--- config.mk ---
export PLATFORM = ihp-sg13g2
export DESIGN_NAME = ped_panel
export DESIGN_NICKNAME = d
export VERILOG_FILES = /design/src/rtl/ped_panel_pkg.sv /design/src/rtl/ped_debounce.sv /design/src/rtl/ped_panel.sv
export SDC_FILE = /design/constraint.sdc
export NUM_CORES = 1
export LEC_CHECK = 0
export BUFFER_PORTS_ARGS = -buffer_cell sg13g2_buf_1
export CAP_MARGIN = 20
export CORE_UTILIZATION = 45
export CTS_BUF_LIST = sg13g2_buf_2 sg13g2_buf_4 sg13g2_buf_8
export CTS_CLUSTER_DIAMETER = 100
export DETAILED_ROUTE_END_ITERATION = 6
export GPL_ROUTABILITY_DRIVEN = 0
export PLACE_DENSITY_LB_ADDON = 0.12
export SLEW_MARGIN = 25
export SYNTH_ARGS = -nofsm -noshare
export SYNTH_HDL_FRONTEND = slang
export SYNTH_SLANG_ARGS = --single-unit
--- constraint.sdc ---
create_clock -name clk -period 2.3 [get_ports clk]
set_input_delay 0.115 -clock clk [delete_from_list [all_inputs] [get_ports clk]]
set_output_delay 0.115 -clock clk [all_outputs]
set_load 0.01 [all_outputs]
--- src/rtl/ped_panel_pkg.sv ---
// Shared definitions for the pedestrian panel: crossing FSM encoding and
// countdown width.
package ped_panel_pkg;

    localparam int SECS_W = 4;

    typedef enum logic [2:0] {
        IDLE,
        WALK_NS,
        FLASH_NS,
        WALK_EW,
        FLASH_EW
    } state_t;

endpackage

--- src/rtl/ped_debounce.sv ---
// Two-flop synchroniser followed by a stable-sample debouncer for one
// pedestrian button.
module ped_debounce
    import ped_panel_pkg::*;
#(
    parameter int DEBOUNCE_CYCLES = 3
) (
    input  logic clk,
    input  logic rst,
    input  logic btn_raw,
    output logic btn_db
);

    localparam int CW = (DEBOUNCE_CYCLES > 1) ? $clog2(DEBOUNCE_CYCLES) : 1;
    localparam logic [CW-1:0] LAST = CW'(DEBOUNCE_CYCLES - 1);

    logic          sync1_q, sync1_d;
    logic          sync2_q, sync2_d;
    logic [CW-1:0] cnt_q, cnt_d;
    logic          db_q, db_d;

    // cnt_q counts consecutive samples that disagree with the accepted level.
    always_comb begin
        sync1_d = btn_raw;
        sync2_d = sync1_q;
        cnt_d   = '0;
        db_d    = db_q;
        if (sync2_q != db_q) begin
            if (cnt_q == LAST) begin
                db_d = sync2_q;
            end else begin
                cnt_d = cnt_q + CW'(1);
            end
        end
    end

    always_ff @(posedge clk or posedge rst) begin
        if (rst) begin
            sync1_q <= 1'b0;
            sync2_q <= 1'b0;
            cnt_q   <= '0;
            db_q    <= 1'b0;
        end else begin
            sync1_q <= sync1_d;
            sync2_q <= sync2_d;
            cnt_q   <= cnt_d;
            db_q    <= db_d;
        end
    end

    assign btn_db = db_q;

endmodule

--- src/rtl/ped_panel.sv ---
// Pedestrian panel: latches debounced button requests, runs timed WALK /
// flashing DON'T-WALK crossings when the controller gives the matching green.
module ped_panel
    import ped_panel_pkg::*;
#(
    parameter int CLK_FREQ        = 5,
    parameter int DEBOUNCE_CYCLES = 3,
    parameter int WALK_SECS       = 4,
    parameter int FLASH_SECS      = 2
) (
    input  logic              clk,
    input  logic              rst,
    input  logic              btn_NS,
    input  logic              btn_EW,
    input  logic              NS_red,
    input  logic              NS_yellow,
    input  logic              NS_green,
    input  logic              EW_red,
    input  logic              EW_yellow,
    input  logic              EW_green,
    input  logic              ped_wait_NS,
    input  logic              ped_wait_EW,
    output logic              ped_NS,
    output logic              ped_EW,
    output logic              walk_NS,
    output logic              dont_walk_NS,
    output logic              walk_EW,
    output logic              dont_walk_EW,
    output logic              wait_lamp_NS,
    output logic              wait_lamp_EW,
    output logic [SECS_W-1:0] secs_left
);

    if (WALK_SECS + FLASH_SECS > (1 << SECS_W) - 1) begin : g_cfg_check
        $error("ped_panel: WALK_SECS + FLASH_SECS exceeds secs_left range");
    end

    localparam int PW   = (CLK_FREQ > 1) ? $clog2(CLK_FREQ) : 1;
    localparam int HALF = (CLK_FREQ / 2 > 1) ? CLK_FREQ / 2 : 1;
    localparam int FW   = (HALF > 1) ? $clog2(HALF) : 1;

    localparam logic [PW-1:0]     PLAST   = PW'(CLK_FREQ - 1);
    localparam logic [FW-1:0]     FLAST   = FW'(HALF - 1);
    localparam logic [SECS_W-1:0] TOTAL   = SECS_W'(WALK_SECS + FLASH_SECS);
    localparam logic [SECS_W-1:0] FLASH_L = SECS_W'(FLASH_SECS);

    logic db_ns, db_ew;
    logic rise_ns, rise_ew;
    logic green_ok;
    logic unused_yellow;

    state_t            state_q, state_d;
    logic              req_ns_q, req_ns_d, req_ew_q, req_ew_d;
    logic              prev_ns_q, prev_ns_d, prev_ew_q, prev_ew_d;
    logic [SECS_W-1:0] secs_q, secs_d;
    logic [PW-1:0]     presc_q, presc_d;
    logic [FW-1:0]     fcnt_q, fcnt_d;
    logic              fphase_q, fphase_d;
    logic              walk_ns_q, walk_ns_d, dw_ns_q, dw_ns_d;
    logic              walk_ew_q, walk_ew_d, dw_ew_q, dw_ew_d;

    ped_debounce #(.DEBOUNCE_CYCLES(DEBOUNCE_CYCLES)) u_db_ns (
        .clk    (clk),
        .rst    (rst),
        .btn_raw(btn_NS),
        .btn_db (db_ns)
    );

    ped_debounce #(.DEBOUNCE_CYCLES(DEBOUNCE_CYCLES)) u_db_ew (
        .clk    (clk),
        .rst    (rst),
        .btn_raw(btn_EW),
        .btn_db (db_ew)
    );

    assign unused_yellow = NS_yellow ^ EW_yellow;
    assign rise_ns  = db_ns & ~prev_ns_q;
    assign rise_ew  = db_ew & ~prev_ew_q;
    assign green_ok = (state_q == WALK_NS || state_q == FLASH_NS) ? NS_green : EW_green;

    always_comb begin
        state_d   = state_q;
        req_ns_d  = req_ns_q | rise_ns;
        req_ew_d  = req_ew_q | rise_ew;
        prev_ns_d = db_ns;
        prev_ew_d = db_ew;
        secs_d    = secs_q;
        presc_d   = presc_q;
        fcnt_d    = fcnt_q;
        fphase_d  = fphase_q;

        if (state_q == IDLE) begin
            if (req_ns_q && NS_green && EW_red) begin
                state_d = WALK_NS;
                secs_d  = TOTAL;
                presc_d = '0;
            end else if (req_ew_q && EW_green && NS_red) begin
                state_d = WALK_EW;
                secs_d  = TOTAL;
                presc_d = '0;
            end
        end else if (!green_ok) begin
            state_d = IDLE;
            secs_d  = '0;
            presc_d = '0;
        end else begin
            if (presc_q == PLAST) begin
                presc_d = '0;
                if (secs_q != '0) begin
                    secs_d = secs_q - SECS_W'(1);
                end
            end else begin
                presc_d = presc_q + PW'(1);
            end

            // secs_d is checked so the phase change lands on the same edge as the decrement.
            if (state_q == WALK_NS || state_q == WALK_EW) begin
                if (secs_d == FLASH_L) begin
                    state_d  = (state_q == WALK_NS) ? FLASH_NS : FLASH_EW;
                    fcnt_d   = '0;
                    fphase_d = 1'b1;
                end
            end else if (secs_d == '0) begin
                state_d = IDLE;
            end else if (fcnt_q == FLAST) begin
                fcnt_d   = '0;
                fphase_d = ~fphase_q;
            end else begin
                fcnt_d = fcnt_q + FW'(1);
            end
        end

        // A crossing consumes its request; presses during it are dropped.
        if (state_d == WALK_NS || state_d == FLASH_NS) begin
            req_ns_d = 1'b0;
        end
        if (state_d == WALK_EW || state_d == FLASH_EW) begin
            req_ew_d = 1'b0;
        end

        walk_ns_d = (state_d == WALK_NS);
        walk_ew_d = (state_d == WALK_EW);
        dw_ns_d   = (state_d == FLASH_NS) ? fphase_d : (state_d != WALK_NS);
        dw_ew_d   = (state_d == FLASH_EW) ? fphase_d : (state_d != WALK_EW);
    end

    always_ff @(posedge clk or posedge rst) begin
        if (rst) begin
            state_q   <= IDLE;
            req_ns_q  <= 1'b0;
            req_ew_q  <= 1'b0;
            prev_ns_q <= 1'b0;
            prev_ew_q <= 1'b0;
            secs_q    <= '0;
            presc_q   <= '0;
            fcnt_q    <= '0;
            fphase_q  <= 1'b1;
            walk_ns_q <= 1'b0;
            dw_ns_q   <= 1'b1;
            walk_ew_q <= 1'b0;
            dw_ew_q   <= 1'b1;
        end else begin
            state_q   <= state_d;
            req_ns_q  <= req_ns_d;
            req_ew_q  <= req_ew_d;
            prev_ns_q <= prev_ns_d;
            prev_ew_q <= prev_ew_d;
            secs_q    <= secs_d;
            presc_q   <= presc_d;
            fcnt_q    <= fcnt_d;
            fphase_q  <= fphase_d;
            walk_ns_q <= walk_ns_d;
            dw_ns_q   <= dw_ns_d;
            walk_ew_q <= walk_ew_d;
            dw_ew_q   <= dw_ew_d;
        end
    end

    assign ped_NS       = req_ns_q;
    assign ped_EW       = req_ew_q;
    assign walk_NS      = walk_ns_q;
    assign dont_walk_NS = dw_ns_q;
    assign walk_EW      = walk_ew_q;
    assign dont_walk_EW = dw_ew_q;
    assign wait_lamp_NS = req_ns_q | ped_wait_NS;
    assign wait_lamp_EW = req_ew_q | ped_wait_EW;
    assign secs_left    = secs_q;

endmodule
--- ihp-sg13g2_excerpts/config.mk ---
# Some lines of ihp-sg13g2/config.mk
# A value set with ?= is a default, which the design's own settings replace.
export DONT_USE_CELLS += \
sg13g2_lgcp_1 \
sg13g2_sighold \
sg13g2_slgcp_1 \
sg13g2_dfrbp_2
export CORE_MARGIN ?= 17.5
export PLACE_DENSITY ?= 0.65
export MIN_ROUTING_LAYER    ?= Metal2
export MAX_ROUTING_LAYER    ?= Metal5
--- ihp-sg13g2_excerpts/tech.lef ---
# Some lines of ihp-sg13g2/lef/sg13g2_tech.lef
LAYER Metal2
  TYPE ROUTING ;
  DIRECTION VERTICAL ;
  PITCH 0.48 ;
  WIDTH 0.20 ;
END Metal2
LAYER Metal3
  TYPE ROUTING ;
  DIRECTION HORIZONTAL ;
  PITCH 0.42 ;
  WIDTH 0.20 ;
END Metal3
LAYER Metal4
  TYPE ROUTING ;
  DIRECTION VERTICAL ;
  PITCH 0.48 ;
  WIDTH 0.20 ;
END Metal4
LAYER Metal5
  TYPE ROUTING ;
  DIRECTION HORIZONTAL ;
  PITCH 0.42 ;
  WIDTH 0.20 ;
END Metal5
# Some lines of ihp-sg13g2/lef/sg13g2_stdcell.lef
SITE CoreSite
  CLASS CORE ;
  SIZE 0.48 BY 3.78 ;
END CoreSite
--- ihp-sg13g2_excerpts/setRC.tcl ---
# Some lines of ihp-sg13g2/setRC.tcl
# kohm/um and pF/um, for estimates until the routed wires are extracted.
set_layer_rc -layer Metal2 -resistance 2.53519E-03 -capacitance 1.69121E-04
set_layer_rc -layer Metal3 -resistance 1.54329E-03 -capacitance 1.82832E-04
set_layer_rc -layer Metal4 -resistance 6.31424E-04 -capacitance 1.66454E-04
set_layer_rc -layer Metal5 -resistance 6.84051E-04 -capacitance 8.57431E-05
set_wire_rc -signal -resistance 2.07259E-03 -capacitance 1.73072E-04
set_wire_rc -clock -resistance 2.48603E-03 -capacitance 1.44812E-04
--- ihp-sg13g2_excerpts/cells.lib ---
/* An excerpt, not the whole library; the values are those that the flow read. It holds, for a
   selection of cell families, the type with the most instances after synthesis of run 1. It also
   covers part of the worst setup path after layout of run 1. Some of that path's arcs have their
   delay table, with only the index points near the path's slews and loads. Of an arc's conditions,
   only those that set its delay on the path are kept. Further tables are examples, with their first
   few index points only. Everything else is left out. */
/* ihp-sg13g2/lib/sg13g2_stdcell_typ_1p20V_25C.lib */
library (sg13g2_stdcell_typ_1p20V_25C) {
  delay_model : table_lookup;
  capacitive_load_unit (1,pf);
  leakage_power_unit : "1pW";
  time_unit : "1ns";
  voltage_unit : "1V";
  input_threshold_pct_fall : 50;
  input_threshold_pct_rise : 50;
  nom_temperature : 25;
  nom_voltage : 1.2;
  output_threshold_pct_fall : 50;
  output_threshold_pct_rise : 50;
  slew_lower_threshold_pct_fall : 20;
  slew_lower_threshold_pct_rise : 20;
  slew_upper_threshold_pct_fall : 80;
  slew_upper_threshold_pct_rise : 80;
  operating_conditions (sg13g2_stdcell_typ_1p20V_25C) {
    process : 1;
    temperature : 25;
    voltage : 1.2;
  }
  power_lut_template (POWER_7x7ds1) {
    variable_1 : input_transition_time;
    variable_2 : total_output_net_capacitance;
  }
  lu_table_template (TIMING_DELAY_7x7ds1) {
    variable_1 : input_net_transition;
    variable_2 : total_output_net_capacitance;
  }
  power_lut_template (passive_POWER_7x1ds1) {
    variable_1 : input_transition_time;
  }
  cell (sg13g2_a221oi_1) {
    area : 14.5152;
    pin (Y) {
      direction : "output";
      function : "!((A1*A2)+(B1*B2)+C1)";
      max_capacitance : 0.3;
      timing () {
        related_pin : "B1";
        timing_sense : negative_unate;
        timing_type : combinational;
        when : "(A1 * !A2 * B2 * !C1)";
        cell_rise (TIMING_DELAY_7x7ds1) {
          index_1 ("0.0966, 0.174, 0.3294");
          index_2 ("0.001, 0.0234");
          values ( \
            "0.122105, 0.32595", \
            "0.141586, 0.351917", \
            "0.169938, 0.40228" \
          );
        }
      }
    }
    pin (A1) {
      direction : "input";
      capacitance : 0.00296655;
    }
    pin (A2) {
      direction : "input";
      capacitance : 0.00300247;
    }
    pin (B1) {
      direction : "input";
      capacitance : 0.00292453;
    }
    pin (B2) {
      direction : "input";
      capacitance : 0.00302059;
    }
    pin (C1) {
      direction : "input";
      capacitance : 0.0028559;
    }
  }
  cell (sg13g2_and3_1) {
    area : 12.7008;
    pin (X) {
      direction : "output";
      function : "(A*B*C)";
      max_capacitance : 0.3;
      timing () {
        related_pin : "A";
        timing_sense : positive_unate;
        timing_type : combinational;
        cell_rise (TIMING_DELAY_7x7ds1) {
          index_1 ("0.0186, 0.0966, 0.174");
          index_2 ("0.001, 0.0234");
          values ( \
            "0.0899004, 0.165508", \
            "0.1217, 0.197818", \
            "0.144849, 0.222502" \
          );
        }
      }
    }
    pin (A) {
      direction : "input";
      capacitance : 0.00253572;
    }
    pin (B) {
      direction : "input";
      capacitance : 0.00251441;
    }
    pin (C) {
      direction : "input";
      capacitance : 0.00252248;
    }
  }
  cell (sg13g2_dfrbpq_1) {
    area : 48.9888;
    cell_leakage_power : 510.516;
    pin (Q) {
      direction : "output";
      function : "IQ";
      max_capacitance : 0.3;
    }
    pin (CLK) {
      direction : "input";
      capacitance : 0.00276968;
      internal_power () {
        rise_power (passive_POWER_7x1ds1) {
          index_1 ("0.0186, 0.0966");
          values ( \
            "0.0110468, 0.0106605" \
          );
        }
      }
    }
    pin (D) {
      direction : "input";
      capacitance : 0.00141962;
    }
    pin (RESET_B) {
      direction : "input";
      capacitance : 0.00508666;
    }
    ff (IQ,IQN) {
      clear : "RESET_B'";
      clocked_on : "CLK";
      next_state : "D";
    }
  }
  cell (sg13g2_inv_1) {
    area : 5.4432;
    cell_leakage_power : 63.0032;
    pin (Y) {
      direction : "output";
      function : "!(A)";
      max_capacitance : 0.3;
    }
    pin (A) {
      direction : "input";
      capacitance : 0.00286745;
    }
  }
  cell (sg13g2_nand4_1) {
    area : 10.8864;
    pin (Y) {
      direction : "output";
      function : "!(A*B*C*D)";
      max_capacitance : 0.3;
      timing () {
        related_pin : "A";
        timing_sense : negative_unate;
        timing_type : combinational;
        cell_fall (TIMING_DELAY_7x7ds1) {
          index_1 ("0.174, 0.3294");
          index_2 ("0.001, 0.0234, 0.039");
          values ( \
            "0.101703, 0.302745, 0.426483", \
            "0.128065, 0.362824, 0.492718" \
          );
        }
      }
    }
    pin (A) {
      direction : "input";
      capacitance : 0.00287103;
    }
    pin (B) {
      direction : "input";
      capacitance : 0.00301034;
    }
    pin (C) {
      direction : "input";
      capacitance : 0.00302907;
    }
    pin (D) {
      direction : "input";
      capacitance : 0.00299934;
    }
  }
  cell (sg13g2_nor2b_1) {
    area : 9.072;
    pin (Y) {
      direction : "output";
      function : "!(A+!B_N)";
      max_capacitance : 0.3;
      timing () {
        related_pin : "A";
        timing_sense : negative_unate;
        timing_type : combinational;
        cell_fall (TIMING_DELAY_7x7ds1) {
          index_1 ("0.3294, 0.6408, 1.263");
          index_2 ("0.001, 0.0234, 0.039");
          values ( \
            "0.0687593, 0.205549, 0.262289", \
            "0.0872191, 0.280762, 0.358065", \
            "0.108967, 0.384378, 0.495463" \
          );
        }
      }
    }
    pin (A) {
      direction : "input";
      capacitance : 0.00292348;
    }
    pin (B_N) {
      direction : "input";
      capacitance : 0.00226593;
    }
  }
  cell (sg13g2_o21ai_1) {
    area : 9.072;
    cell_leakage_power : 126.64;
    pin (Y) {
      direction : "output";
      function : "!((A1+A2)*B1)";
      max_capacitance : 0.3;
      timing () {
        related_pin : "A2";
        timing_sense : negative_unate;
        timing_type : combinational;
        cell_rise (TIMING_DELAY_7x7ds1) {
          index_1 ("0.0966, 0.174");
          index_2 ("0.0234, 0.039, 0.0648");
          values ( \
            "0.251992, 0.359716, 0.537206", \
            "0.286795, 0.394957, 0.572486" \
          );
        }
      }
      internal_power () {
        related_pin : "B1";
        rise_power (POWER_7x7ds1) {
          index_1 ("0.0186, 0.0966");
          index_2 ("0.001, 0.0234, 0.039");
          values ( \
            "0.00172614, 0.00224959, 0.00224182", \
            "0.00156982, 0.00200902, 0.00204874" \
          );
        }
      }
    }
    pin (A1) {
      direction : "input";
      capacitance : 0.00337155;
    }
    pin (A2) {
      direction : "input";
      capacitance : 0.0033406;
    }
    pin (B1) {
      direction : "input";
      capacitance : 0.00320963;
    }
  }
}
### Use of the excerpt's cells after synthesis of run 1

Instances and area:

| cell | number | area of all instances (µm²) |
|---|---|---|
| dfrbpq_1 | 30 | 1469.7 |
| inv_1 | 19 | 103.4 |
| o21ai_1 | 14 | 127.0 |
| nor2b_1 | 8 | 72.6 |
| a221oi_1 | 4 | 58.1 |
| and3_1 | 2 | 25.4 |
| nand4_1 | 2 | 21.8 |
| types not in the excerpt (22) | 90 | 908.9 |
| all cells | 169 | 2786.8 |

### Worst setup path after layout of run 1, arc by arc

With extracted wires. A load is pins plus wire; the timer also models wire resistance, so a delay can differ from the table's value at that load.

| launch | value |
|---|---|
| kind | flip-flop to flip-flop |
| clock arrival at the launching flip-flop | 0.2188 ns |

Arc by arc:

| cell | arc | edges | wire delay to the input (ns) | input transition (ns) | fanout | output load (pF) | cell delay (ns) |
|---|---|---|---|---|---|---|---|
| dfrbpq_1 | CLK to Q | rise to fall | 0.0000 | 0.0366 | 6 | 0.0255 | 0.2223 |
| nand2b_2 | A_N to Y | fall to fall | 0.0002 | 0.0839 | 6 | 0.0274 | 0.1760 |
| o21ai_1 | A2 to Y | fall to rise | 0.0005 | 0.1022 | 6 | 0.0273 | 0.2815 |
| nand4_1 | A to Y | rise to fall | 0.0003 | 0.2938 | 1 | 0.0048 | 0.1608 |
| a221oi_1 | B1 to Y | fall to rise | 0.0000 | 0.1288 | 5 | 0.0223 | 0.3263 |
| nor2b_1 | A to Y | rise to fall | 0.0005 | 0.3326 | 2 | 0.0072 | 0.1070 |
| nand2_1 | B to Y | fall to rise | 0.0000 | 0.0793 | 3 | 0.0116 | 0.0829 |
| and3_1 | A to X | rise to rise | 0.0001 | 0.0718 | 1 | 0.0034 | 0.1198 |

| end of the path | value |
|---|---|
| arrival | 1.6971 ns |
| required time | 2.4018 ns |
| path slack | 0.7048 ns |

==> results of run 1 <==
-- state kept, by name, summed over array words and instances, names as in the netlist, 2 cells and up --
register	count
state_q	3
u_db_ew.cnt_q	2
presc_q	3
secs_left	4
u_db_ns.cnt_q	2
-- where the power goes --
group / total (uW) / switching [uW] / internal, uW
clock: 266 / 121 / 145
sequential: 1040 / 91.9 / 945
combinational: 549 / 316 / 233
total: 1850 / 528 / 1320
-- stage by stage --
step / instances / hold slack, ns
5_1_grt: 206 / 0.204
6_report: 206 / 0.197
4_1_cts: 206 / 0.201
3_5_place_dp: 193 / 0.189
3_3_place_gp: 193 / 0.190
2_1_floorplan: 169 / 0.147
-- logic make-up (layout without fill, tap and decap cells) --
logic type,Yosys count,count (layout),share of synthesized area (%)
simple gates,72,72,23.8
mux,3,3,1.95
compound gates,37,37,13.6
flops,30,30,52.7
xor+xnor,3,3,1.56
buf+inv,24,61,6.38
-- metal layers --
metal | vias up | wire length (um) | track usage (%)
Metal1 | 676 | - | -
Metal2 | 566 | 2580 | 14.3
Metal3 | 23 | 2010 | 8.99
Metal4 | 0 | 102 | 0
Metal5 | - | 0 | 0
-- worst register-to-register path, stage by stage (launching register included) --
cell,delay [ns]
dfrbpq_1,0.22
nand2b_2,0.18
o21ai_1,0.28
nand4_1,0.16
a221oi_1,0.33
nor2b_1,0.11
nand2_1,0.08
and3_1,0.12
-- layout by cell type (no fill, tap or decap), types with 4 or more instances in the layout --
master,count
nor3_1,11
a22oi_1,4
nand2b_1,5
nand3_1,8
inv_1,21
buf_4,9
nor2b_1,8
o21ai_1,14
nor2_1,10
a221oi_1,4
buf_1,29
a21oi_1,11
nand2_1,10
dfrbpq_1,30
a21o_1,4
-- area by class of cell --
type	count	area [um2]
clock inverters	2	10.9
inverters	19	103
clock buffers	9	131
repair buffers	31	243
flip-flops and latches	30	1470
multi-input cells	115	1140
fillers	359	2820
-- synth_stat cells (all sizes together) (5+ instances only) --
master,count
nor2,10
nor3,12
nand3,8
or2,5
inv,19
a21oi,11
nand2b,6
o21ai,14
nand2,10
nor2b,9
dfrbpq,30
buf,5
-- worst max path at each step --
stage / to / slack, ns / depth (start not counted)
finish: ped_EW / 0.70 / 7
global route: ped_EW / 0.54 / 7
CTS: ped_EW / 0.71 / 7
detailed placement: ped_EW / 0.74 / 7
global placement: ped_NS / 0.77 / 7
floorplan: ped_NS / 1.03 / 7
-- what timing repair did --
| item | CTS | global route |
|---|---|---|
| hold endpoints to repair | 2 | 0 |
| endpoints found under the setup margin | 0 | 0 |
| hold buffers | 2 | 0 |
==> results.ini, run 1 <==
[worst_setup_path]
crit_type = reg -> reg
start_kind = flop
crit_required_ns = 2.40
crit_family = simple AND/OR/NAND/NOR gates
reg2reg_from = presc_q[1]
reg2reg_slack_ns = 0.70
cp_data_arrival_time_ns = 1.70
cp-end-kind = flop
reg2regPathDepth = 7
cp_max_fo = 6
critPathMaxStageDelay_ns = 0.33
cp.buffers_inverters = 0
r2r_end = ped_EW
crit_chain = nand2b_2 -> o21ai_1 -> nand4_1 -> a221oi_1 -> nor2b_1 -> nand2_1 -> and3_1
slowest_stage = a221oi_1
crit_start = presc_q[1]

[cts]
numCtsBuffers = 9
cts_max_level = 3
path_clk_slew_ns = 0.04
root_buffer = buf_4
clock-sinks = 30
clock_latency_ns = 0.22
cts_setup_buffers = 0
cts_tree = built
post_cts_resized = 0
max-clock-path-buffers = 2

[timing]
setup_slack_ns = 0.705
worstMarginPinSlew_ns = 0.344
rsz0062_at_grt = no
hold_viol_final = 0
finClkSkew_ns = 0.00290
timing.fmax_ghz = 0.627
setup_viol = 0
tns_ns = 0
period_minus_slack_ns = 1.60
slew_headroom_pct = 86.3
slew_viol_final = 0
period_share_pct = 69.4
drv_fanout = 0

[grt]
grt_max_degree = 9
grt_pass1_wl_mm = 7.73
grt_pass1_vias = 1332
antenna_found_initial = 0
track_usage_pct = 5.67
gr-total-overflow = 0

[run]
max_cap_violations = 0

[die]
rows = 20
die-area_um2 = 12900
nWellTaps = 0
start_util_pct = 47.1
die_x_um = 114
fp.dieH_um = 114
io_pins = 24
coreArea_um2 = 5910

[yosys]
ys.flop_type = dfrbpq_1
yosys_warnings = 1
synth.area.top_cells = dfrbpq_1, o21ai_1, inv_1
synth_cell_types = 29
syn_area_um2 = 2790
synth_area_per_cell_um2 = 16.5
synth.top_cell.area_share_pct = 52.7
netlist.top_cell.by_area = dfrbpq_1
syn_nets = 181
ys_seq_area_share_pct = 52.7
ys_ff_latch = 30
syn_inst = 169

[pwr]
power.static_leakage_uw = 0.187
p_per_area_nw_per_um2 = 598
total_power_uw = 1850
vdd_drop_max_mv = 3.82

[route]
drt_pass1_iterations = 4
routed_via_density = 6.14
drc = 0
antenna_left = 0
vias = 1265
wl_per_cell_um = 22.8
drt_iter0_markers = 64
wirelength_mm = 4.69

[place]
post-place-ws_ns = 0.737
placed_area_um2 = 2920
dp_hpwl_mm = 3.61
io_buffers = 21

[layout]
final_util_pct = 52.4
n_antenna_cell = 0
syn2layout_area_growth_pct = 11.1
final_cell_area_um2 = 3100
drive_gt1_share_pct = 6.80
final_nets = 218

[hold_path]
hold_start = u_db_ew.sync1_q
holdPathStages = 0
min_to = u_db_ew.sync2_q
hold_path_class = reg -> reg

[outcome]
status = finished clean

Note: power is estimated with default switching activity, not from simulation.
==> run 2, diff against run 1 <==
==> constraint.sdc (replaced) <==
create_clock -name clk -period 1.4 [get_ports clk]
set_input_delay 0.07 -clock clk [delete_from_list [all_inputs] [get_ports clk]]
set_output_delay 0.07 -clock clk [all_outputs]
set_load 0.01 [all_outputs]
==> run 2 against run 1 <==
Largest cell class unchanged. Final area increased by 2.6%. Die area did not move. Fmax up 22%. Register-to-register slack lost 0.61 ns. Combinational power is 74% higher. Final cell count is 4.4% higher. Critical path depth grew 1. Routed wire length up 4.3%. Core utilization rose by 1.4 points. Non-clock buffer count rose by 9.
==> results.ini, run 2 (synthesis results as in run 1) <==
[route]
vias = 1312
drt_pass1_iterations = 4
wl_per_cell_um = 22.7
wl_metal4_um = 128
antenna_left = 0
drc = 0
route.metal3.wl_mm = 1.99
wirelength_mm = 4.89
drt-metal2-wl_mm = 2.77
routed_via_density = 6.10
drt_iter0_markers = 63

[grt]
grt_max_degree = 9
gr-total-overflow = 0
grt_pass1_wl_mm = 7.68
antenna_found_initial = 0
track_usage_pct = 5.65
grt_pass1_vias = 1254

[cts]
numCtsBuffers = 9
clock_latency_ns = 0.22
path_clk_slew_ns = 0.04
cts_tree = built
max-clock-path-buffers = 2
cts_max_level = 3
root_buffer = buf_4
clock-sinks = 30

[pwr]
vdd_drop_max_mv = 5.46
p_per_area_nw_per_um2 = 974
power.static_leakage_uw = 0.183
total_power_uw = 3100

[timing]
slew_viol_final = 0
setup_viol = 0
slew_headroom_pct = 89.6
finClkSkew_ns = 0.00668
period_share_pct = 93.1
period_minus_slack_ns = 1.30
setup_slack_ns = 0.0967
timing.fmax_ghz = 0.767
drv_fanout = 0
tns_ns = 0
worstMarginPinSlew_ns = 0.261
hold_viol_final = 0

[worst_setup_path]
crit_chain = nand2b_2 -> o21ai_1 -> nand4_1 -> a221oi_1 -> buf_2 -> nor2b_1 -> nor2b_2 -> nor3_2
critPathMaxStageDelay_ns = 0.21
crit_required_ns = 1.49
cp_data_arrival_time_ns = 1.40
reg2reg_slack_ns = 0.1
start_kind = flop
cp_max_fo = 6
cp-end-kind = flop
crit_type = reg -> reg
slowest_stage = dfrbpq_2

[layout]
n_antenna_cell = 0
final_util_pct = 53.7
syn2layout_area_growth_pct = 14.1
final_nets = 227
layout_commonest_cell = buf_1
largest_register_ffs = 4
final_cell_area_um2 = 3180
drive_gt1_share_pct = 9.77
final_cell_mix = buf_1, dfrbpq_1, inv_1

[run]
max_cap_violations = 0

[die]
coreArea_um2 = 5910
rows = 20
die-area_um2 = 12900
io_pins = 24
die_x_um = 114
nWellTaps = 0
start_util_pct = 47.1
fp.dieH_um = 114

[place]
dp_hpwl_mm = 3.71
post-place-ws_ns = 0.0472
placed_area_um2 = 2980
io_buffers = 21

[hold_path]
hold_path_class = in -> async

[outcome]
status = finished clean

run 2: cell count changes in the layout (fill, tap and decap cells not counted):
cell and change:
nand2_1 -1, buf_2 +3, nand2_2 +1, a21o_1 -1, nor2_1 -1, dfrbpq_2 +1, buf_1 +6, nor2_2 +1
dfrbpq_1 -1, a21o_2 +1
run 2: area by class of cell:
| type | count | area (um2) |
|---|---|---|
| Clock inverter | 2 | 10.9 |
| Multi-Input combinational cell | 115 | 1150 |
| Clock buffer | 9 | 131 |
| Timing Repair Buffer | 40 | 314 |
| Fill cell | 345 | 2740 |
| Sequential cell | 30 | 1470 |
| Inverter | 19 | 103 |
run 2: report_power, final:
group	total, uW	internal, uW	switching, uW
logic	957	414	544
clock network	439	239	200
registers	1700	1550	146
total	3100	2210	890
run 2: what timing repair did:
item | 4_1_cts | 5_1_grt
setup endpoints to repair | 0 | 6
hold buffers | 2 | 0
hold endpoints to repair | 2 | 0
setup buffers | 0 | 2
resized for setup | 0 | 6
run 2: metrics by stage:
step / hold WS (ns) / cells
floorplan: 0.102 / 169
global placement: 0.155 / 200
detailed placement: 0.154 / 200
CTS: 0.105 / 213
global route: 0.105 / 215
finish: 0.112 / 215
run 2: per-layer routing:
layer / GRT usage, % / share of wire [%]
Metal5: 0 / 0
Metal4: 0 / 2.6
Metal3: 8.59 / 41
Metal2: 14.7 / 57
run 2: worst max-delay path, delay by kind of cell, from the launching register on:
kind,cells,cell delay (ns)
buffers and inverters,1,0.13
flip-flops,1,0.21
AO/OA/AOI/OAI,2,0.31
AND/OR/NAND/NOR,5,0.53
run 2: path summary, 6_finish.rpt:
| path | from | end | cells after the start |
|---|---|---|---|
| setup / recovery | presc_q[1] | ped_NS | 8 |
| hold / removal | rst | walk_NS | 2 |
| setup reg to reg | presc_q[1] | ped_NS | 8 |
| hold reg to reg | u_db_ew.sync1_q | u_db_ew.sync2_q | 0 |
| max in group asynchronous | rst | u_db_ns.btn_db | 4 |
| min in group clk | u_db_ew.sync1_q | u_db_ew.sync2_q | 0 |
==> run 3, diff against run 2 <==
--- a/config.mk
+++ b/config.mk
@@ -5,9 +5,11 @@
 export SDC_FILE = /design/constraint.sdc
 export NUM_CORES = 1
 export LEC_CHECK = 0
+export ABC_AREA = 1
 export BUFFER_PORTS_ARGS = -buffer_cell sg13g2_buf_1
 export CAP_MARGIN = 20
-export CORE_UTILIZATION = 45
+export CORE_ASPECT_RATIO = 1.75
+export CORE_UTILIZATION = 35
 export CTS_BUF_LIST = sg13g2_buf_2 sg13g2_buf_4 sg13g2_buf_8
 export CTS_CLUSTER_DIAMETER = 100
 export DETAILED_ROUTE_END_ITERATION = 6
==> run 3 against run 2 <==
Fmax decreased by 4.5%. Setup slack lost 0.062 ns. Final area increased by 11%. Worst hold slack improved by 0.029 ns. Clock skew shrank 0.0030 ns. Largest cell class unchanged. Non-clock buffer count up 32. Final cell count up 22%. Sequential power barely moved.
==> results.ini, run 3 <==
[outcome]
status = finished clean

[route]
drt_iter0_markers = 81
drt_pass1_iterations = 4
drt-metal2-wl_mm = 3.35
routed_via_density = 5.48
vias = 1436
route.metal3.wl_mm = 1.88
wl_metal4_um = 200
drc = 0
wirelength_mm = 5.44
antenna_left = 0
wl_per_cell_um = 20.8

[cts]
numCtsBuffers = 9
clock_latency_ns = 0.22
max-clock-path-buffers = 2
path_clk_slew_ns = 0.04
clock-sinks = 30
cts_max_level = 3
root_buffer = buf_4
cts_tree = built

[pwr]
pwr-share-comb_pct = 36.6
power.static_leakage_uw = 0.258
pwr-share-clk_pct = 13.3
p_seq_share_pct = 50.1
swShare_pct = 30.9
p_sw_uw = 1040
power.internal_uw = 2320
vdd_drop_max_mv = 6.62
p_per_area_nw_per_um2 = 954

[die]
fp.dieH_um = 152
die-area_um2 = 15500
rows = 30
coreArea_um2 = 7510
start_util_pct = 36.5
nWellTaps = 0
die_x_um = 102
io_pins = 24

[worst_setup_path]
critPathCapture = ped_EW
start_kind = flop
reg2reg_from = presc_q[0]
crit_required_ns = 1.50
crit_start = presc_q[0]
r2r_end = ped_EW
reg2regPathDepth = 12
cp-end-kind = flop
cp_data_arrival_time_ns = 1.47
reg2reg_slack_ns = 0.03
crit_type = reg -> reg
cp_max_fo = 4

[yosys]
yosys_warnings = 1
ys_seq_area_share_pct = 53.6
synth_area_per_cell_um2 = 15.3
ys.flop_type = dfrbpq_1
synth_cell_types = 23
synth.area.top_cells = dfrbpq_1, nand2_1, inv_1
synth_commonest_cells = dfrbpq_1, nand2_1, inv_1, nor2_1, nand3_1
syn_nets = 191
synth.top_cell.area_share_pct = 53.6
syn_area_um2 = 2740
netlist.top_cell.by_area = dfrbpq_1
syn_inst = 179
yosysMostFrequentCell = dfrbpq_1
ys_ff_latch = 30

[grt]
grt_max_degree = 9
grt_pass1_vias = 1374
grt_pass1_wl_mm = 8.52
gr-total-overflow = 0
track_usage_pct = 5.19
antenna_found_initial = 0

[timing]
finClkSkew_ns = 0.00372
period_share_pct = 97.5
slew_viol_final = 0
period_minus_slack_ns = 1.37
rsz0062_at_grt = yes
slew_headroom_pct = 89.5
hold_viol_final = 0
tns_ns = 0
drv_fanout = 0
setup_viol = 0
timing.fmax_ghz = 0.733
worstMarginPinSlew_ns = 0.264
whs_ns = 0.142

[layout]
final_cell_area_um2 = 3520
largest_register_ffs = 4
final_util_pct = 46.8
layout_commonest_cell = buf_1
final_nets = 274
final_cell_mix = buf_1, inv_1, dfrbpq_1
n_antenna_cell = 0
syn2layout_area_growth_pct = 28.4
drive_gt1_share_pct = 25.6

[hold_path]
hold_path_class = in -> async

[run]
max_cap_violations = 0

[place]
placed_area_um2 = 3100
io_buffers = 21
dp_hpwl_mm = 4.04

[run 3: cell types whose count changed after synthesis, moves of 4 or more]
| cell | delta |
|---|---|
| nor2b_2 | +4 |
| nand2_1 | +19 |
| nor2_1 | +6 |
| a21o_1 | -4 |
| a21oi_1 | -4 |
| nor3_1 | -5 |
| nand3_1 | +4 |
| nor2_2 | +6 |
| inv_1 | +8 |
| o21ai_1 | -5 |
| nor2b_1 | -6 |
| nand2_2 | +10 |
[run 3: power by group through the flow]
| stage | sequential, uW | combinational (uW) | clock, uW |
|---|---|---|---|
| after floorplan | 1680 | 687 | 0 |
| after global placement | 1680 | 1030 | 0 |
| after detailed placement | 1690 | 1060 | 0 |
| after CTS | 1680 | 1100 | 465 |
| after global routing | 1710 | 1370 | 501 |
| final | 1680 | 1230 | 447 |
[run 3: cells by family after synthesis]
| kind of cell | count (synthesis) | synth area share, % |
|---|---|---|
| XOR/XNOR | 1 | 0.530 |
| multiplexers | 2 | 1.32 |
| AND/OR/NAND/NOR | 97 | 31.3 |
| buffers and inverters | 29 | 5.89 |
| AO/OA/AOI/OAI | 20 | 7.28 |
| flip-flops | 30 | 53.6 |
[run 3: cell type report]
type                            count  area (um2)
Fill cell                         499        3990
Clock buffer                        9         131
Inverter                           29         169
Sequential cell                    30        1480
Multi-Input combinational cell    120        1180
Timing Repair Buffer               72         552
Clock inverter                      2        10.9
[run 3: per-layer routing]
metal	share of wire (%)	track usage [%]	vias up
Metal2	62	15.4	635
Metal4	3.7	0.0622	2
Metal1	-	-	757
Metal5	0.073	0	-
Metal3	35	6.54	42
[run 3: how the worst min path moves through the flow]
stage          depth (start not counted)    from              end
2_1_floorplan                          0  btn_EW  u_db_ew.sync1_q
3_3_place_gp                           1  btn_NS  u_db_ns.sync1_q
3_5_place_dp                           1  btn_NS  u_db_ns.sync1_q
4_1_cts                                2     rst  u_db_ew.sync1_q
5_1_grt                                2     rst  u_db_ew.sync1_q
6_report                               2     rst  u_db_ew.sync1_q
[run 3: worst max-delay path, cell delays in order (launching register included)]
cell and delay [ns]:
dfrbpq_2 0.19, nor2_2 0.09, nand4_1 0.10, buf_2 0.12, nand2_2 0.05, nor2b_2 0.14
nand3_1 0.14, a21oi_2 0.12, a21oi_2 0.08, buf_2 0.10, nand2_2 0.04, nand2_2 0.05
nor2_2 0.04
[run 3: timing repair]
| item | CTS | global route |
|---|---|---|
| endpoints found under the hold margin | 2 | 0 |
| pin swaps | 7 | 16 |
| resized for setup | 6 | 24 |
| hold buffers | 2 | 0 |
| setup buffers | 9 | 11 |
| setup endpoints to repair | 3 | 10 |
[run 3: stage by stage]
stage / total power, uW / setup slack (ns) / std cells
after floorplan: 2360 / 0.161 / 179
after global placement: 2710 / 0.0231 / 229
after detailed placement: 2740 / -0.0119 / 229
after CTS: 3250 / 0.00723 / 251
after global routing: 3580 / -0.0818 / 262
final: 3360 / 0.0348 / 262
